### src/rtl/itch_add_order_path.sv
// ITCH receive front end: frames length-prefixed messages from a TCP
// byte stream and decodes Add Order ('A') messages into parallel fields.
module itch_add_order_path (
  input  logic        clk,
  input  logic        rst,
  input  logic [7:0]  tcp_payload_in,
  input  logic        tcp_byte_valid_in,
  output logic        start_flag,
  output logic [7:0]  payload_out,
  output logic        payload_valid_out,
  output logic        add_order_decoded,
  output logic [63:0] order_ref,
  output logic        buy_sell,
  output logic [31:0] shares,
  output logic [63:0] stock_symbol,
  output logic [31:0] price
);

  typedef enum logic [1:0] {
    LEN_HI,
    LEN_LO,
    BODY
  } hdr_t;

  typedef enum logic {
    IDLE,
    CAPTURE
  } dec_t;

  hdr_t        hst, hst_n;
  logic [15:0] rem, rem_n;
  logic [7:0]  len_hi, len_hi_n;
  logic        at_sof, at_sof_n;
  logic        fwd, sof;
  logic [15:0] len_w;

  dec_t        dst, dst_n;
  logic [5:0]  off, off_n;
  logic        cap;
  logic        done_n, done_q;

  logic [63:0] ref_sh;
  logic        side_sh;
  logic [31:0] shares_sh;
  logic [63:0] stock_sh;
  logic [31:0] price_sh;

  assign len_w = {len_hi, tcp_payload_in};

  always_ff @(posedge clk) begin
    if (rst) begin
      hst    <= LEN_HI;
      rem    <= '0;
      len_hi <= '0;
      at_sof <= 1'b0;
    end else begin
      hst    <= hst_n;
      rem    <= rem_n;
      len_hi <= len_hi_n;
      at_sof <= at_sof_n;
    end
  end

  always_comb begin
    hst_n    = hst;
    rem_n    = rem;
    len_hi_n = len_hi;
    at_sof_n = at_sof;
    fwd      = 1'b0;
    sof      = 1'b0;
    if (tcp_byte_valid_in) begin
      unique case (hst)
        LEN_HI: begin
          len_hi_n = tcp_payload_in;
          hst_n    = LEN_LO;
        end
        LEN_LO: begin
          if (len_w == 16'd0) begin
            hst_n = LEN_HI;
          end else begin
            hst_n    = BODY;
            rem_n    = len_w;
            at_sof_n = 1'b1;
          end
        end
        BODY: begin
          fwd      = 1'b1;
          sof      = at_sof;
          at_sof_n = 1'b0;
          rem_n    = rem - 16'd1;
          if (rem == 16'd1)
            hst_n = LEN_HI;
        end
        default: hst_n = LEN_HI;
      endcase
    end
  end

  always_ff @(posedge clk) begin
    if (rst) begin
      payload_out       <= '0;
      payload_valid_out <= 1'b0;
      start_flag        <= 1'b0;
    end else begin
      payload_valid_out <= fwd;
      start_flag        <= sof;
      if (fwd)
        payload_out <= tcp_payload_in;
    end
  end

  always_ff @(posedge clk) begin
    if (rst) begin
      dst    <= IDLE;
      off    <= '0;
      done_q <= 1'b0;
    end else begin
      dst    <= dst_n;
      off    <= off_n;
      done_q <= done_n;
    end
  end

  // A type byte always restarts the decoder, which also drops a
  // truncated message still in CAPTURE.
  always_comb begin
    dst_n  = dst;
    off_n  = off;
    cap    = 1'b0;
    done_n = 1'b0;
    if (payload_valid_out) begin
      if (start_flag) begin
        if (payload_out == 8'h41) begin
          dst_n = CAPTURE;
          off_n = 6'd1;
        end else begin
          dst_n = IDLE;
        end
      end else if (dst == CAPTURE) begin
        cap = 1'b1;
        if (off == 6'd35) begin
          done_n = 1'b1;
          dst_n  = IDLE;
        end else begin
          off_n = off + 6'd1;
        end
      end
    end
  end

  always_ff @(posedge clk) begin
    if (rst) begin
      ref_sh    <= '0;
      side_sh   <= 1'b0;
      shares_sh <= '0;
      stock_sh  <= '0;
      price_sh  <= '0;
    end else if (cap) begin
      unique case (1'b1)
        off inside {[6'd11:6'd18]}:
          ref_sh <= {ref_sh[55:0], payload_out};
        off == 6'd19:
          side_sh <= (payload_out == 8'h42);
        off inside {[6'd20:6'd23]}:
          shares_sh <= {shares_sh[23:0], payload_out};
        off inside {[6'd24:6'd31]}:
          stock_sh <= {stock_sh[55:0], payload_out};
        off inside {[6'd32:6'd35]}:
          price_sh <= {price_sh[23:0], payload_out};
        default: ;
      endcase
    end
  end

  // Commit one cycle after the last byte lands in the shadows; the
  // next message's length header guarantees they are still intact.
  always_ff @(posedge clk) begin
    if (rst) begin
      add_order_decoded <= 1'b0;
      order_ref         <= '0;
      buy_sell          <= 1'b0;
      shares            <= '0;
      stock_symbol      <= '0;
      price             <= '0;
    end else begin
      add_order_decoded <= done_q;
      if (done_q) begin
        order_ref    <= ref_sh;
        buy_sell     <= side_sh;
        shares       <= shares_sh;
        stock_symbol <= stock_sh;
        price        <= price_sh;
      end
    end
  end

endmodule

### config.mk
export PLATFORM = asap7
export DESIGN_NAME = itch_add_order_path
export DESIGN_NICKNAME = d
export VERILOG_FILES = /design/src/rtl/itch_add_order_path.sv
export SDC_FILE = /design/constraint.sdc
export NUM_CORES = 1
export LEC_CHECK = 0
export BUFFER_PORTS_ARGS = -buffer_cell BUFx4_ASAP7_75t_R
export CAP_MARGIN = 40
export CORE_MARGIN = 1.5
export CORE_UTILIZATION = 60
export CORNER = WC
export CTS_BUF_LIST = BUFx16f_ASAP7_75t_R
export DETAILED_ROUTE_END_ITERATION = 8
export GPL_ROUTABILITY_DRIVEN = 1
export GPL_TIMING_DRIVEN = 1
export PLACE_DENSITY_LB_ADDON = 0.12
export SETUP_SLACK_MARGIN = 2.0
export SYNTH_ARGS = -nofsm -noshare
export SYNTH_HDL_FRONTEND = slang
export SYNTH_SLANG_ARGS = --single-unit
### constraint.sdc
# times in ps, capacitances in fF
create_clock -name clk -period 610 [get_ports clk]
set_clock_uncertainty 15 [all_clocks]
set_input_delay 0 -clock clk [delete_from_list [all_inputs] [get_ports clk]]
set_output_delay 0 -clock clk [all_outputs]
set_load 1 [all_outputs]
==> results.md <==
- Min-Delay Path Class: primary input to register
- GP Congestion: around 0.55
- Syn Inst Count: 2,380
- Port buffer count: about 210
- Drt first pass iters: 6
- Minimum clock period: ~490 ps
- Max_cap viols: 0
- Primary FF master, synth: DFFHQNx1
- Crit start category: register
- Post-CTS setup buffer count: 0
- Cells after DPL: 2,229
- PD cells: 4110 mW/mm2
- Critical path's slowest cell: DFFHQNx1
- Largest net degree at the start of global routing: roughly 110
- Clk buf depth: 3
- CTS buffer count: 24
- YS warnings: 1
- Via density per instance: between 7 and 8
- Seq/Total Area, Yosys: 0.437
- Slew headroom: 0.230
- Share of flip-flops with an asynchronous set or reset: 0
- DR vias: 16,600
- Hold Fails Final Rpt: 0
- Clk root buf: BUFx16f
- WL final: 4900 um
- Syn avg cell area: about 0.12 um2
- Crit-path cells: INVx2 > OR4x1 > AOI21x1 > BUFx5 > NAND2x1 > OA211x2
- Residual DRC: 0
- Fin cells: approximately 2,300
- Final setup vio count: 0
- Core Region: ~470 um2
- Setup slack, reg-to-reg: roughly 120 ps
- Critical path type: register to register
- DIE WIDTH: ~25 um
- Total track usage: 0.0914
- Fmax: around 2000 MHz
- CP endpoint kind: register
- Worst stage delay on the critical path: between 100 and 150 ps
- CP endpoint: ref_sh[28]$_SDFFE_PP0P_
- Die height: 24.9 um
- CP required: between 600 and 700 ps
- Least-Margin Pin Slew: roughly 250 ps
- Crit Reg-Reg Endpoint: ref_sh[28]$_SDFFE_PP0P_
- Worst-skew pair later-pin latency: 107 ps
- Global-route wire length before repair: approximately 7600 um
- Hold WS: 3.97 ps
- Reg2Reg Depth: 6
- Vias in the first global route: 14,900
- Die ar.: 620 um2
- Total grt overflow: 0
- Leading cell type in the layout, fill and taps excluded: DFFHQNx1
- TritonCTS clock tree: done
- Post-DR wirelength/cell: approximately 2.1 um
- RSZ-0062 raised after global routing: no
- Fraction of layout cells with a size suffix above 1: 0.357
- Std-Cell Rows: 80
- Sum of negative setup slack: 0 ps
- Leak: around 4500 nW
- Post-DP HPWL: roughly 3400 um
- Most frequent cells in the layout: DFFHQNx1 (431), INVx1 (424), OA211x2 (408)
- Reg-to-reg startpoint: off[3]$_SDFFE_PP0P_
- Flops & latches, synth: between 400 and 500
- Routed Antenna Nets: 0
- Mapped Nets: approximately 2,400
- CP Data Arrival Time: about 580 ps
- Unique masters post-synth: 34
- Clock sink total: 432
- Synthesized area: 288 um2
- Max-slew violation count: 0
- Initial core utilization: 0.610
- CP Launch Point: off[3]$_SDFFE_PP0P_
- Area growth syn-to-layout: -0.461%
- Htree depth: 1
- CP max FO: 46
- Worst Hold Launch: tcp_payload_in[3]
- Fin crit share: 0.809
- Status: complete, no violations
- I/O Pins: between 200 and 250
- Final nets: about 2,100
- Peak supply drop: around 3200 uV
- Inserted Diodes: 0
- Clock slew seen by the registers of the worst setup and hold paths: approximately 23 ps
- 1st-iter DRT viols: 642
[registers in the layout, summed over array words and instances, names as in the netlist, 8 cells and up]
name          count
stock_sh         64
price_sh         32
len_hi            8
shares           32
stock_symbol     64
order_ref        64
payload_out       8
price            32
ref_sh           64
rem              16
shares_sh        32
[cells by family (layout without fill, tap and decap cells)]
group / Yosys count / count (layout) / share of synthesized area
AOI/OAI and AO/OA: 501 / 501 / 0.201
xor gates and xnor gates: 10 / 10 / 0.00557
buffers and inverters: 977 / 741 / 0.213
DFF: 432 / 432 / 0.437
and+or+nand+nor: 460 / 460 / 0.143
[cell usage after synthesis, types with 5 or more instances]
cell	n	area share
DFFHQNx1	432	0.44
AOI221x1	9	0.0064
AOI21x1	7	0.0028
AND3x1	13	0.0039
INVx1	419	0.064
OA211x2	408	0.17
AND2x2	13	0.0039
OR2x2	5	0.0015
OA21x2	7	0.0025
AND4x1	12	0.0043
NAND2x1	385	0.12
XNOR2x2	9	0.0050
AO21x1	57	0.017
BUFx2	471	0.12
BUFx6f	11	0.0056
OAI21x1	5	0.0020
OR3x1	8	0.0024
OR4x1	5	0.0018
BUFx3	69	0.021
NOR2x1	9	0.0027
[how the worst min path moves through the flow]
stage / to / slack (ps) / cells after the start
after floorplan: rem[2]$_SDFFE_PP0P_ / 4 / 2
after CTS: payload_out[2]$_SDFFE_PP0P_ / 0.1 / 4
after global placement: hst[1]$_SDFFE_PP0P_ / 47 / 3
final: payload_out[3]$_SDFFE_PP0P_ / 4 / 4
after detailed placement: hst[0]$_SDFFE_PP0P_ / 47 / 3
after global routing: payload_out[3]$_SDFFE_PP0P_ / 2 / 4
[stage by stage]
stage	setup slack [ps]	utilization	area, um2	power, W
after global placement	139	0.582	275	0.000749
after CTS	128	0.607	287	0.00118
after floorplan	155	-	288	0.000746
after detailed placement	134	0.582	275	0.000749
after global routing	106	0.607	287	0.00120
final	117	0.607	287	0.00118
[area by class of cell]
type                    count  area (um2)
clock buffers              25        8.02
clock inverters            17        1.18
fillers                  2528         186
inverters                 422        18.6
multi-input cells         971         101
flip-flops and latches    432         126
well taps                 160        4.67
repair buffers            277        27.6
[worst max-delay path, delay by kind of cell (launching register included)]
family                 cells  cell delay [ps]
buffers and inverters      2              129
DFF                        1              125
AOI/OAI and AO/OA          2              106
and+or+nand+nor            2               94
[report_power, final]
group / internal (W) / switching, W
clock network: 0.000226 / 0.000222
registers: 0.000668 / 0.00000622
logic: 0.0000264 / 0.0000263
[timing repair]
item	4_1_cts	5_1_grt
gates resized for setup	0	0
endpoints found under the hold margin	42	2
hold buffers	32	1
[per-layer routing]
layer,routed length [um],share of wire,vias up,track usage
M1,-,-,6697,-
M2,2040,0.42,8943,0.223
M3,2360,0.48,760,0.184
M4,356,0.073,175,0.0227
M5,154,0.031,0,0.0161
M6,0,0,0,0
M7,0,0,-,0
Power figures use the tool's default switching activity.
